`config.mk`:
```
export PLATFORM = ihp-sg13g2
export DESIGN_NAME = binary_bcd_seq
export DESIGN_NICKNAME = d
export VERILOG_FILES = /design/src/rtl/binary_bcd_seq.sv
export SDC_FILE = /design/constraint.sdc
export NUM_CORES = 1
export LEC_CHECK = 0
export BUFFER_PORTS_ARGS = -buffer_cell sg13g2_buf_4
export CAP_MARGIN = 20
export CORE_MARGIN = 35
export CORE_UTILIZATION = 53
export CTS_BUF_LIST = sg13g2_buf_4 sg13g2_buf_8
export CTS_CLUSTER_DIAMETER = 80
export DETAILED_ROUTE_END_ITERATION = 16
export PLACE_DENSITY = 0.79
export SLEW_MARGIN = 20
export SYNTH_ARGS = -nofsm -noshare
export SYNTH_HDL_FRONTEND = slang
export SYNTH_SLANG_ARGS = --single-unit
```
`constraint.sdc`:
```
create_clock -name clk -period 0.8 [get_ports clk]
set_input_delay 0.2 -clock clk [delete_from_list [all_inputs] [get_ports clk]]
set_output_delay 0.2 -clock clk [all_outputs]
set_load 0.03 [all_outputs]
```
`src/rtl/binary_bcd_seq.sv`:
```
// Sequential binary-to-BCD converter using shift-and-add-3 with one correction cell per digit.
// Optional overflow flag logic is enabled with the BINARY_BCD_SEQ_OVF_EN macro.
module binary_bcd_seq #(
    parameter int WIDTH  = 8,
    parameter int DIGITS = 3
) (
    input  logic                  clk,
    input  logic                  rst,
    input  logic                  start,
    input  logic [WIDTH-1:0]      bin,
    output logic                  busy,
    output logic                  done,
    output logic [4*DIGITS-1:0]   bcd,
    output logic                  ovf
);

    localparam int BW = 4 * DIGITS;
    localparam int CW = $clog2(WIDTH + 1);

    typedef enum logic [1:0] {
        IDLE  = 2'd0,
        SHIFT = 2'd1,
        DONE  = 2'd2
    } state_t;

    state_t           state_r;
    state_t           state_s;
    logic [WIDTH-1:0] shift_r;
    logic [WIDTH-1:0] shift_s;
    logic [BW-1:0]    work_r;
    logic [BW-1:0]    work_s;
    logic [BW-1:0]    corr_s;
    logic [CW-1:0]    cnt_r;
    logic             busy_r;
    logic             done_r;
    logic [BW-1:0]    bcd_r;

    // Add-3 correction for one digit; wraps mod 16, no carry into the next digit.
    function automatic logic [3:0] add3(input logic [3:0] d);
        logic [3:0] r;
        if (d >= 4'd5) begin
            r = d + 4'd3;
        end else begin
            r = d;
        end
        return r;
    endfunction

    // Per-digit correction followed by the one-bit left shift of {work, shift}.
    always_comb begin
        corr_s = {BW{1'b0}};
        for (int i = 0; i < DIGITS; i++) begin
            corr_s[4*i +: 4] = add3(work_r[4*i +: 4]);
        end
        work_s  = {corr_s[BW-2:0], shift_r[WIDTH-1]};
        shift_s = shift_r << 1;
    end

    // Next-state logic.
    always_comb begin
        state_s = state_r;
        case (state_r)
            IDLE: begin
                if (start) begin
                    state_s = SHIFT;
                end else begin
                    state_s = IDLE;
                end
            end
            SHIFT: begin
                if (cnt_r == CW'(1)) begin
                    state_s = DONE;
                end else begin
                    state_s = SHIFT;
                end
            end
            DONE:    state_s = IDLE;
            default: state_s = IDLE;
        endcase
    end

    // State register.
    always_ff @(posedge clk) begin
        if (rst) begin
            state_r <= IDLE;
        end else begin
            state_r <= state_s;
        end
    end

    // Working registers, bit counter and result register.
    always_ff @(posedge clk) begin
        if (rst) begin
            shift_r <= {WIDTH{1'b0}};
            work_r  <= {BW{1'b0}};
            cnt_r   <= {CW{1'b0}};
            bcd_r   <= {BW{1'b0}};
        end else begin
            case (state_r)
                IDLE: begin
                    if (start) begin
                        shift_r <= bin;
                        work_r  <= {BW{1'b0}};
                        cnt_r   <= CW'(WIDTH);
                    end
                end
                SHIFT: begin
                    shift_r <= shift_s;
                    work_r  <= work_s;
                    cnt_r   <= cnt_r - CW'(1);
                end
                DONE: begin
                    bcd_r <= work_r;
                end
                default: begin
                    cnt_r <= {CW{1'b0}};
                end
            endcase
        end
    end

    // busy covers accept through the done cycle; done marks the cycle after the DONE state.
    always_ff @(posedge clk) begin
        if (rst) begin
            busy_r <= 1'b0;
            done_r <= 1'b0;
        end else begin
            busy_r <= (state_r != IDLE) || start;
            done_r <= (state_r == DONE);
        end
    end

    assign busy = busy_r;
    assign done = done_r;
    assign bcd  = bcd_r;

`ifdef BINARY_BCD_SEQ_OVF_EN
    logic flag_r;
    logic ovf_r;

    // Sticky flag catches any 1 shifted out of the top digit during a conversion.
    always_ff @(posedge clk) begin
        if (rst) begin
            flag_r <= 1'b0;
            ovf_r  <= 1'b0;
        end else begin
            case (state_r)
                IDLE: begin
                    if (start) begin
                        flag_r <= 1'b0;
                    end
                end
                SHIFT: begin
                    if (corr_s[BW-1]) begin
                        flag_r <= 1'b1;
                    end
                end
                DONE: begin
                    ovf_r <= flag_r;
                end
                default: begin
                    flag_r <= 1'b0;
                end
            endcase
        end
    end

    assign ovf = ovf_r;
`else
    assign ovf = 1'b0;
`endif

endmodule
```
`ihp-sg13g2_excerpts/config.mk`:
```
# Excerpt of ihp-sg13g2/config.mk
# A value set with ?= is a default, which the design's own settings replace.
export DONT_USE_CELLS += \
sg13g2_lgcp_1 \
sg13g2_sighold \
sg13g2_slgcp_1 \
sg13g2_dfrbp_2
export MIN_ROUTING_LAYER    ?= Metal2
export MAX_ROUTING_LAYER    ?= Metal5
```
`ihp-sg13g2_excerpts/tech.lef`:
```
# Excerpt of ihp-sg13g2/lef/sg13g2_tech.lef
LAYER Metal2
  TYPE ROUTING ;
  DIRECTION VERTICAL ;
  PITCH 0.48 ;
  WIDTH 0.20 ;
END Metal2
LAYER Metal3
  TYPE ROUTING ;
  DIRECTION HORIZONTAL ;
  PITCH 0.42 ;
  WIDTH 0.20 ;
END Metal3
LAYER Metal4
  TYPE ROUTING ;
  DIRECTION VERTICAL ;
  PITCH 0.48 ;
  WIDTH 0.20 ;
END Metal4
LAYER Metal5
  TYPE ROUTING ;
  DIRECTION HORIZONTAL ;
  PITCH 0.42 ;
  WIDTH 0.20 ;
END Metal5
# Excerpt of ihp-sg13g2/lef/sg13g2_stdcell.lef
SITE CoreSite
  CLASS CORE ;
  SIZE 0.48 BY 3.78 ;
END CoreSite
```
`ihp-sg13g2_excerpts/setRC.tcl`:
```
# Excerpt of ihp-sg13g2/setRC.tcl
# kohm/um and pF/um, for estimates until the routed wires are extracted.
set_layer_rc -layer Metal2 -resistance 2.53519E-03 -capacitance 1.69121E-04
set_layer_rc -layer Metal3 -resistance 1.54329E-03 -capacitance 1.82832E-04
set_layer_rc -layer Metal4 -resistance 6.31424E-04 -capacitance 1.66454E-04
set_layer_rc -layer Metal5 -resistance 6.84051E-04 -capacitance 8.57431E-05
set_wire_rc -signal -resistance 2.07259E-03 -capacitance 1.73072E-04
set_wire_rc -clock -resistance 2.48603E-03 -capacitance 1.44812E-04
```
`ihp-sg13g2_excerpts/cells.lib`:
```
/* Parts of the Liberty data used for synthesis and timing (excerpt, values as in the source). It
   holds, for a selection of cell families, the type with the most total area after synthesis of run
   1. It also covers part of the worst setup path after synthesis of run 1. Delay tables are given
   for some arcs of that path, cut to the rows and columns near its slews and loads. Where several
   tables fit an arc's edges, the slowest sets its delay; tables that set no delay on this path are
   left out. The other tables are samples, cut to their first index points. Other cells, attributes
   and tables are omitted. */
/* ihp-sg13g2/lib/sg13g2_stdcell_typ_1p20V_25C.lib */
library (sg13g2_stdcell_typ_1p20V_25C) {
  delay_model : table_lookup;
  capacitive_load_unit (1,pf);
  leakage_power_unit : "1pW";
  time_unit : "1ns";
  voltage_unit : "1V";
  nom_temperature : 25;
  nom_voltage : 1.2;
  operating_conditions (sg13g2_stdcell_typ_1p20V_25C) {
    process : 1;
    temperature : 25;
    voltage : 1.2;
  }
  lu_table_template (TIMING_DELAY_7x7ds1) {
    variable_1 : input_net_transition;
    variable_2 : total_output_net_capacitance;
  }
  power_lut_template (passive_POWER_7x1ds1) {
    variable_1 : input_transition_time;
  }
  cell (sg13g2_a21oi_1) {
    area : 9.072;
    cell_leakage_power : 114.477;
    pin (Y) {
      direction : "output";
      function : "!((A1*A2)+B1)";
    }
    pin (A1) {
      direction : "input";
      capacitance : 0.00301392;
      rise_capacitance : 0.00298592;
      fall_capacitance : 0.00304192;
    }
    pin (A2) {
      direction : "input";
      capacitance : 0.00304949;
      rise_capacitance : 0.00309582;
      fall_capacitance : 0.00300316;
    }
    pin (B1) {
      direction : "input";
      capacitance : 0.00287829;
      rise_capacitance : 0.0029488;
      fall_capacitance : 0.00280779;
    }
  }
  cell (sg13g2_a21oi_2) {
    area : 14.5152;
    pin (Y) {
      direction : "output";
      function : "!((A1*A2)+B1)";
      timing () {
        related_pin : "B1";
        timing_sense : negative_unate;
        timing_type : combinational;
        when : "(A1 * !A2)";
        cell_fall (TIMING_DELAY_7x7ds1) {
          index_1 ("0.0186, 0.0966");
          index_2 ("0.001, 0.0468, 0.078");
          values ( \
            "0.0200406, 0.0739098, 0.108519", \
            "0.0394624, 0.119988, 0.157618" \
          );
        }
      }
    }
    pin (A1) {
      direction : "input";
      capacitance : 0.00581304;
      rise_capacitance : 0.00575811;
      fall_capacitance : 0.00586796;
    }
    pin (A2) {
      direction : "input";
      capacitance : 0.00608028;
      rise_capacitance : 0.00617136;
      fall_capacitance : 0.0059892;
    }
    pin (B1) {
      direction : "input";
      capacitance : 0.00564011;
      rise_capacitance : 0.00578165;
      fall_capacitance : 0.00549856;
    }
  }
  cell (sg13g2_a221oi_1) {
    area : 14.5152;
    pin (Y) {
      direction : "output";
      function : "!((A1*A2)+(B1*B2)+C1)";
      timing () {
        related_pin : "B2";
        timing_sense : negative_unate;
        timing_type : combinational;
        when : "(A1 * !A2 * B1 * !C1)";
        cell_rise (TIMING_DELAY_7x7ds1) {
          index_1 ("0.0186, 0.0966, 0.174");
          index_2 ("0.001, 0.0234, 0.039");
          values ( \
            "0.107336, 0.3069, 0.444153", \
            "0.136267, 0.33759, 0.475176", \
            "0.157489, 0.364341, 0.502094" \
          );
        }
      }
    }
    pin (A1) {
      direction : "input";
      capacitance : 0.00296655;
      rise_capacitance : 0.00294125;
      fall_capacitance : 0.00299185;
    }
    pin (A2) {
      direction : "input";
      capacitance : 0.00300247;
      rise_capacitance : 0.00305076;
      fall_capacitance : 0.00295419;
    }
    pin (B1) {
      direction : "input";
      capacitance : 0.00292453;
      rise_capacitance : 0.00291621;
      fall_capacitance : 0.00293285;
    }
    pin (B2) {
      direction : "input";
      capacitance : 0.00302059;
      rise_capacitance : 0.00308525;
      fall_capacitance : 0.00295594;
    }
    pin (C1) {
      direction : "input";
      capacitance : 0.0028559;
      rise_capacitance : 0.00293337;
      fall_capacitance : 0.00277843;
    }
  }
  cell (sg13g2_buf_8) {
    area : 23.5872;
    pin (X) {
      direction : "output";
      function : "A";
      timing () {
        related_pin : "A";
        timing_sense : positive_unate;
        timing_type : combinational;
        cell_rise (TIMING_DELAY_7x7ds1) {
          index_1 ("0.0186, 0.0966");
          index_2 ("0.001, 0.1872");
          values ( \
            "0.0558704, 0.128711", \
            "0.0936785, 0.167695" \
          );
        }
      }
    }
    pin (A) {
      direction : "input";
      capacitance : 0.00856578;
      rise_capacitance : 0.00870885;
      fall_capacitance : 0.00842272;
    }
  }
  cell (sg13g2_dfrbpq_1) {
    area : 48.9888;
    cell_leakage_power : 510.516;
    pin (Q) {
      direction : "output";
      function : "IQ";
      timing () {
        related_pin : "CLK";
        timing_sense : non_unate;
        timing_type : rising_edge;
        cell_fall (TIMING_DELAY_7x7ds1) {
          index_1 ("0.0186, 0.0966, 0.174");
          index_2 ("0.001, 0.0234");
          values ( \
            "0.154285, 0.209118", \
            "0.191894, 0.246853", \
            "0.217177, 0.272107" \
          );
        }
      }
    }
    pin (CLK) {
      direction : "input";
      capacitance : 0.00276968;
      rise_capacitance : 0.00296935;
      fall_capacitance : 0.00253673;
      internal_power () {
        rise_power (passive_POWER_7x1ds1) {
          index_1 ("0.0186, 0.0966, 0.174");
          values ( \
            "0.0110468, 0.0106605, 0.0106869" \
          );
        }
      }
    }
    pin (D) {
      direction : "input";
      capacitance : 0.00141962;
      rise_capacitance : 0.00140953;
      fall_capacitance : 0.00142972;
    }
    pin (RESET_B) {
      direction : "input";
      capacitance : 0.00508666;
      rise_capacitance : 0.00509659;
      fall_capacitance : 0.00507838;
    }
    ff (IQ,IQN) {
      clear : "RESET_B'";
      clocked_on : "CLK";
      next_state : "D";
    }
  }
  cell (sg13g2_nand2_1) {
    area : 7.2576;
    cell_leakage_power : 81.2456;
    pin (Y) {
      direction : "output";
      function : "!(A*B)";
    }
    pin (A) {
      direction : "input";
      capacitance : 0.00288593;
      rise_capacitance : 0.00292764;
      fall_capacitance : 0.00284422;
    }
    pin (B) {
      direction : "input";
      capacitance : 0.00297812;
      rise_capacitance : 0.00309603;
      fall_capacitance : 0.0028602;
    }
  }
  cell (sg13g2_nand2_2) {
    area : 10.8864;
    pin (Y) {
      direction : "output";
      function : "!(A*B)";
      timing () {
        related_pin : "B";
        timing_sense : negative_unate;
        timing_type : combinational;
        cell_rise (TIMING_DELAY_7x7ds1) {
          index_1 ("0.0186, 0.0966");
          index_2 ("0.001, 0.0468");
          values ( \
            "0.0246127, 0.0903247", \
            "0.0487727, 0.133504" \
          );
        }
      }
    }
    pin (A) {
      direction : "input";
      capacitance : 0.00559162;
      rise_capacitance : 0.00568422;
      fall_capacitance : 0.00549903;
    }
    pin (B) {
      direction : "input";
      capacitance : 0.00571313;
      rise_capacitance : 0.00595231;
      fall_capacitance : 0.00547395;
    }
  }
  cell (sg13g2_nor2_1) {
    area : 7.2576;
    cell_leakage_power : 82.9235;
    pin (Y) {
      direction : "output";
      function : "!(A+B)";
    }
    pin (A) {
      direction : "input";
      capacitance : 0.00304068;
      rise_capacitance : 0.00301218;
      fall_capacitance : 0.00306918;
    }
    pin (B) {
      direction : "input";
      capacitance : 0.00291906;
      rise_capacitance : 0.00299277;
      fall_capacitance : 0.00284534;
    }
  }
  cell (sg13g2_o21ai_1) {
    area : 9.072;
    cell_leakage_power : 126.64;
    pin (Y) {
      direction : "output";
      function : "!((A1+A2)*B1)";
    }
    pin (A1) {
      direction : "input";
      capacitance : 0.00337155;
      rise_capacitance : 0.00346418;
      fall_capacitance : 0.00327892;
    }
    pin (A2) {
      direction : "input";
      capacitance : 0.0033406;
      rise_capacitance : 0.00352754;
      fall_capacitance : 0.00315366;
    }
    pin (B1) {
      direction : "input";
      capacitance : 0.00320963;
      rise_capacitance : 0.00329962;
      fall_capacitance : 0.00311964;
    }
  }
  cell (sg13g2_or2_2) {
    area : 10.8864;
    pin (X) {
      direction : "output";
      function : "(A+B)";
      timing () {
        related_pin : "A";
        timing_sense : positive_unate;
        timing_type : combinational;
        cell_fall (TIMING_DELAY_7x7ds1) {
          index_1 ("0.0186, 0.0966, 0.174");
          index_2 ("0.001, 0.0468");
          values ( \
            "0.120569, 0.199018", \
            "0.151225, 0.230196", \
            "0.174911, 0.254961" \
          );
        }
      }
    }
    pin (A) {
      direction : "input";
      capacitance : 0.00245609;
      rise_capacitance : 0.00244437;
      fall_capacitance : 0.00246782;
    }
    pin (B) {
      direction : "input";
      capacitance : 0.00228363;
      rise_capacitance : 0.00233603;
      fall_capacitance : 0.00223122;
    }
  }
}
```
# The excerpt's cells in the synthesized netlist of run 1
# synth_cell_usage
lib_cell	n	total_area_um2
dfrbpq_1	40	1959.6
nand2_1	42	304.8
a21oi_1	28	254.0
nor2_1	19	137.9
o21ai_1	14	127.0
a221oi_1	6	87.1
buf_8	2	47.2
a21oi_2	2	29.0
nand2_2	1	10.9
or2_2	1	10.9
other types (21)	55	560.3
all cells	210	3528.7

# Worst setup path after synthesis of run 1, arc by arc
# No wires, ideal clock.
# synth_launch
kind	reg2reg
launch_clock_arrival_ns	0.0000
# synth_path_arcs
lib_cell	arc	edges	input_slew_ns	load_pF	cell_delay_ns
dfrbpq_1	CLK to Q	rise to fall	0.0000	0.0224	0.1977
or2_2	A to X	fall to fall	0.0759	0.0145	0.1663
nand2_2	B to Y	fall to rise	0.0503	0.0234	0.0704
buf_8	A to X	rise to rise	0.0654	0.0332	0.0912
a21oi_2	B1 to Y	rise to fall	0.0319	0.0030	0.0258
a221oi_1	B2 to Y	fall to rise	0.0420	0.0014	0.1197
# synth_path_end
arrival_ns	0.6712
required_time_ns	0.6619
setup_slack_ns	-0.0094

==> results of run 1 <==
==> final timing paths <==
| check | from | endpoint | depth (start not counted) |
|---|---|---|---|
| setup reg to reg | state_r[1] | work_r[3] | 5 |
| hold reg to reg | bcd[6] | bcd[6] | 2 |
| hold / removal | bin[1] | shift_r[1] | 3 |
| setup / recovery | state_r[1] | work_r[3] | 5 |
==> cell type report <==
cell class / instances / area, um2 / area share
Timing Repair Buffer: 65 / 864 / 0.178
Sequential cell: 40 / 1970 / 0.404
Tie cell: 41 / 298 / 0.0612
Multi-Input combinational cell: 147 / 1510 / 0.310
Inverter: 11 / 61.7 / 0.0127
Clock inverter: 7 / 38.1 / 0.00783
Clock buffer: 9 / 131 / 0.0269
==> sequential cells by signal (all words and copies together), names as in the netlist <==
signal   count
done         1
bcd         12
work_r      12
state_r      2
shift_r      8
busy         1
cnt_r        4
==> metal layers <==
metal	track usage	wire length, um
Metal3	0.0643	3050
Metal5	0	0
Metal2	0.108	3990
Metal4	0	426
==> cells in the final DEF, fill, tap and decap left out, drive strengths merged <==
master  Yosys  routed
a21oi      30      30
a221oi      6       6
a22oi       8       8
buf        10      74
dfrbpq     40      40
inv        11      18
mux2        1       1
nand2      43      43
nand2b      2       2
nand3       4       4
nand3b      1       1
nor2       20      20
nor3        4       4
nor4        5       5
o21ai      14      14
or2         5       5
tiehi       1      40
tielo       1       1
xnor2       3       3
xor2        1       1
==> kinds of logic (layout without fill, tap and decap cells) <==
| kind of cell | after synthesis | in the layout | share of synthesized area |
|---|---|---|---|
| compound gates | 58 | 58 | 0.165 |
| mux | 1 | 1 | 0.00514 |
| other cells | 2 | 41 | 0.00411 |
| flops | 40 | 40 | 0.555 |
| buf+inv | 21 | 92 | 0.0509 |
| xor+xnor | 4 | 4 | 0.0165 |
| simple gates | 84 | 84 | 0.203 |
==> worst max-delay path: cells and delay by family (launching register included) <==
kind	cells	cell delay (ns)
flops	1	0.20
buf+inv	1	0.11
simple gates	3	0.37
compound gates	1	0.12
==> per-stage QoR <==
stage | setup slack, ns | total power, uW | utilization | instance area (um2)
after CTS | -0.0508 | 4080 | 0.762 | 4670
after global routing | -0.125 | 4230 | 0.793 | 4860
after floorplan | 0.0126 | 3020 | - | 3820
after detailed placement | -0.0943 | 3140 | 0.711 | 4360
after global placement | -0.0740 | 3130 | 0.711 | 4360
final | -0.112 | 4110 | 0.793 | 4860
==> power by group through the flow <==
stage / combinational (uW) / sequential (uW) / clock [uW]
global placement: 279 / 2850 / 0
detailed placement: 288 / 2850 / 0
finish: 371 / 2820 / 921
CTS: 332 / 2820 / 929
global route: 402 / 2820 / 1010
floorplan: 178 / 2840 / 0
==> repair_timing <==
item                                    CTS  global route
resized for setup                        20            29
setup buffers                             2             4
pin swaps                                23             7
gates cloned                              0             0
endpoints found under the setup margin   32            38
==> out/results.ini, run 1 <==
[timing]
rsz0062_at_grt = yes
slew_headroom = 0.923
worst_slew_pin_slew_ns = 0.193
drv_slew = 0
finalCriticalPeriod_ns = 0.912
fin_setup_tns_ns = -0.919
finalHoldViolations = 0
fin_worst_skew_ns = 0.00602
fin_crit_sh = 1.14
hold_ws_ns = 0.148
fin_ws_ns = -0.112
clock.fmax_mhz = 1100
drv_fanout = 0
setup_viol = 28

[logic_synthesis]
synth.most_common_cell = nand2_1
ys_top_cells_by_area = dfrbpq_1 (56%), nand2_1 (8.6%), a21oi_1 (7.2%)
synth_top_cell_area_share = 0.555
yosysWarnings = 1
synth_area_um2 = 3530
synth_flop_cell = dfrbpq_1
syn_inst = 210
seq_area_frac_synth = 0.555
yosysUniqueCellTypes = 31
synth.largest_area_cell = dfrbpq_1
synth-seq-cells = 40
synth.top_cells.by_count = nand2_1 (42), dfrbpq_1 (40), a21oi_1 (28), nor2_1 (19), o21ai_1 (14)
syn_area_per_cell_um2 = 16.8

[clock_tree]
cts_buffers = 9
cts_max_level = 3
clock_sinks = 40
clk_path_buf_depth = 2
cts_tree = done
clk_latency_ns = 0.23
cts-root-buf = buf_4
cts.clk_slew.worst_paths_ns = 0.04
ctsHoldBuffers = 0

[pwr]
switchingPower_uw = 717
power_density_nw_per_um2 = 845
internal_power_uw = 3390
seq_power_share = 0.686
p_clk_frac = 0.224
combinationalPowerShare = 0.090
cellLeakagePower_uw = 0.116
swShare = 0.174
ir_worst_vdd_mv = 13.5

[cells_and_area]
nNetsFinal = 326
drive_above_1_share = 0.303
areaGrowthSynthToFinish_pct = 37.8
antenna_cells = 0
fillers = 248
final-instance-count-excl-fill = 320

[drt]
drtPass1Iterations = 4
via_count = 1799
drc_errors = 0
drtIter0Drc = 151
viasPerCell = 5.62
routedWlPerCell_um = 23.4
drt-total-wl_um = 7470
postRouteAntennaNets = 0

[placement]
place_inst = 298
dp_hpwl_um = 5370
numPortBuffers = 24
place_congestion = 0.491

[grt]
grt_pass1_wl_um = 11000
antenna_found_initial = 0
grt_max_degree = 9
track_usage = 0.0419
grt_pass1_vias = 1734
grt-ovfl-total = 0

[critical_path]
critPathMaxStageDelay_ns = 0.20
startpoint_type = register
crit_path_end_kind = register
required_ns = 0.91
crit_path_max_fanout = 5
r2r_slack_ns = -0.11
crit_arrival_ns = 1.02
slowest_stage = dfrbpq_2
critical_path_class = register to register
worstPathCellList = nand2b_2 -> buf_8 -> nor4_2 -> o21ai_1 -> nand2_1

[min_path]
hp-class = primary input to register

[floorplanning]
coreArea_um2 = 6130
initial_core_util = 0.575
die_h_um = 152
ios = 26
die_x_um = 152
dieArea_um2 = 23000
row_count = 20
taps = 0

[outcome]
violations = setup timing
status = finished with violations

[flow_run]
drv_cap = 0

Note: power is estimated with default switching activity, not from simulation.
==> inputs of run 2 (changes only) <==
- ABC_CLOCK_PERIOD_IN_PS: unset -> 1000
- CORE_UTILIZATION: 53 -> 55
- PLACE_DENSITY: 0.79 -> 0.78
- clock period: 0.8 -> 1 ns (I/O delays scaled with it)
==> run 2 against run 1 <==
The flow now finishes without violations. Global-route usage down 0.34 points. Setup slack better by 0.21 ns. Routed wire length is 19% lower. Clock-buffer cell count stayed put. Worst hold slack better by 0.055 ns. Sequential share of layout area grew 4.7 points. Critical path depth unchanged. Fmax increased by 0.61%. Critical path type unchanged. Sequential power shrank 20%.
==> out/results.ini, run 2 (synthesis results as in run 1) <==
[timing]
finalHoldViolations = 0  ; unchanged
worst_slew_pin_slew_ns = 0.237  ; +0.0438 ns
fin_worst_skew_ns = 0.00263  ; -0.00339 ns
drv_fanout = 0  ; unchanged
rsz0062_at_grt = no
setup_viol = 0  ; -100%
fin_setup_tns_ns = 0  ; +0.919 ns
drv_slew = 0  ; unchanged
clock.fmax_mhz = 1100  ; +0.61%
slew_headroom = 0.906  ; -0.0175
fin_crit_sh = 0.906  ; -0.233
finalCriticalPeriod_ns = 0.906  ; -0.00551 ns

[grt]
antenna_found_initial = 0  ; unchanged
grt-ovfl-total = 0  ; unchanged
track_usage = 0.0385  ; -0.00339
grt_max_degree = 9  ; unchanged
grt_pass1_wl_um = 9590  ; -13%
grt_pass1_vias = 1612  ; -7.0%

[cells_and_area]
final-instance-count-excl-fill = 292  ; -8.8%
final_cell_mix = nand2_1 (42), tiehi (40), dfrbpq_1 (38), buf_4 (33), a21oi_1 (28)
areaGrowthSynthToFinish_pct = 23.5
mostFrequentLayoutCell = nand2_1
nNetsFinal = 305  ; -6.4%
fillers = 292  ; +18%
seqCellArea_um2 = 1960  ; about the same
drive_above_1_share = 0.171  ; -0.132
multi_input_area_um2 = 1380  ; -8.8%
antenna_cells = 0  ; unchanged

[drt]
wirelength_metal2_um = 3160  ; -21%
drt-total-wl_um = 6020  ; -19%
wl_metal3_um = 2740  ; -10%
top_layer = Metal4
drc_errors = 0  ; unchanged
routedWlPerCell_um = 20.6  ; -12%
postRouteAntennaNets = 0  ; unchanged
drtPass1Iterations = 4  ; unchanged
via_count = 1592  ; -12%
viasPerCell = 5.45  ; -3.0%
wl_metal4_um = 119  ; -72%
drtIter0Drc = 74  ; -51%

[placement]
dp_hpwl_um = 4760  ; -11%
place_inst = 281  ; -5.7%
numPortBuffers = 24  ; unchanged
place_congestion = 0.493  ; +0.59%

[floorplanning]
die_x_um = 150  ; -0.99%
die_h_um = 150  ; -0.99%
taps = 0  ; unchanged
dieArea_um2 = 22500  ; -2.0%
row_count = 20  ; unchanged
ios = 26  ; unchanged
initial_core_util = 0.586  ; +0.0104
coreArea_um2 = 6020  ; -1.8%

[clock_tree]
cts_buffers = 9  ; unchanged
clk_path_buf_depth = 2  ; unchanged
ctsHoldBuffers = 0  ; unchanged
clock_sinks = 40  ; unchanged
cts-root-buf = buf_4
cts.clk_slew.worst_paths_ns = 0.04  ; about the same
clk_latency_ns = 0.22  ; about the same
cts_tree = done
cts_max_level = 3  ; unchanged

[pwr]
cellLeakagePower_uw = 0.126  ; +8.7%
ir_worst_vdd_mv = 7.15  ; -47%
power_density_nw_per_um2 = 718  ; -15%

[critical_path]
crit_arrival_ns = 0.99  ; -0.03 ns
required_ns = 1.09  ; +0.18 ns
crit_path_end_kind = register
critical_path_class = register to register
crit_path_max_fanout = 6  ; +1
startpoint_type = register

[outcome]
status = finished clean

[flow_run]
drv_cap = 0  ; unchanged

[min_path]
hp-class = primary input to register

run 2: changes by cell type in the layout (fill, tap and decap cells not counted), sizes merged:
cell / delta
buf: -21
inv: -7
run 2: per-layer routing:
| metal | vias to the layer above | track usage |
|---|---|---|
| Metal5 | - | 0 |
| Metal4 | 0 | 0 |
| Metal3 | 22 | 0.0619 |
| Metal2 | 697 | 0.0955 |
| Metal1 | 873 | - |
run 2: worst max-delay path: stages, from the launching register on:
cell and delay (ns):
dfrbpq_2 0.22, nand2b_2 0.12, buf_8 0.08, buf_1 0.13, nand2_1 0.09, a221oi_1 0.13
run 2: cell type report:
cell class	count	share of cell area
flip-flops and latches	40	0.450
multi-input cells	147	0.316
repair buffers	44	0.122
tie cells	41	0.0683
clock buffers	9	0.0300
inverters	11	0.0142
run 2: per-stage QoR:
stage / hold slack [ns] / total power [uW] / worst slack [ns] / cell area, um2 / utilization
detailed placement: 0.283 / 2490 / 0.0333 / 4210 / 0.699
global placement: 0.286 / 2490 / 0.0353 / 4210 / 0.699
CTS: 0.192 / 3140 / 0.0409 / 4340 / 0.720
floorplan: 0.265 / 2420 / 0.176 / 3810 / -
global route: 0.185 / 3240 / 0.00611 / 4360 / 0.723
finish: 0.203 / 3130 / 0.0939 / 4360 / 0.723
run 2: final timing paths:
check             slack (ns)  cells past startpoint        from          to
setup / recovery        0.09                      5  state_r[1]  shift_r[7]
hold / removal          0.20                      3       start        busy
setup reg to reg        0.09                      5  state_r[1]  shift_r[7]
hold reg to reg         0.29                      2  shift_r[5]  shift_r[5]
run 2: what timing repair did:
item | in CTS | in global routing
setup endpoints to repair | 0 | 5
resized for setup | 0 | 2
setup buffers | 0 | 2
run 2: power by group:
group	internal [uW]	switching [uW]	total, uW
Clock	329	328	657
Sequential	2230	30.8	2260
Combinational	92.5	124	217
Total	2650	484	3130
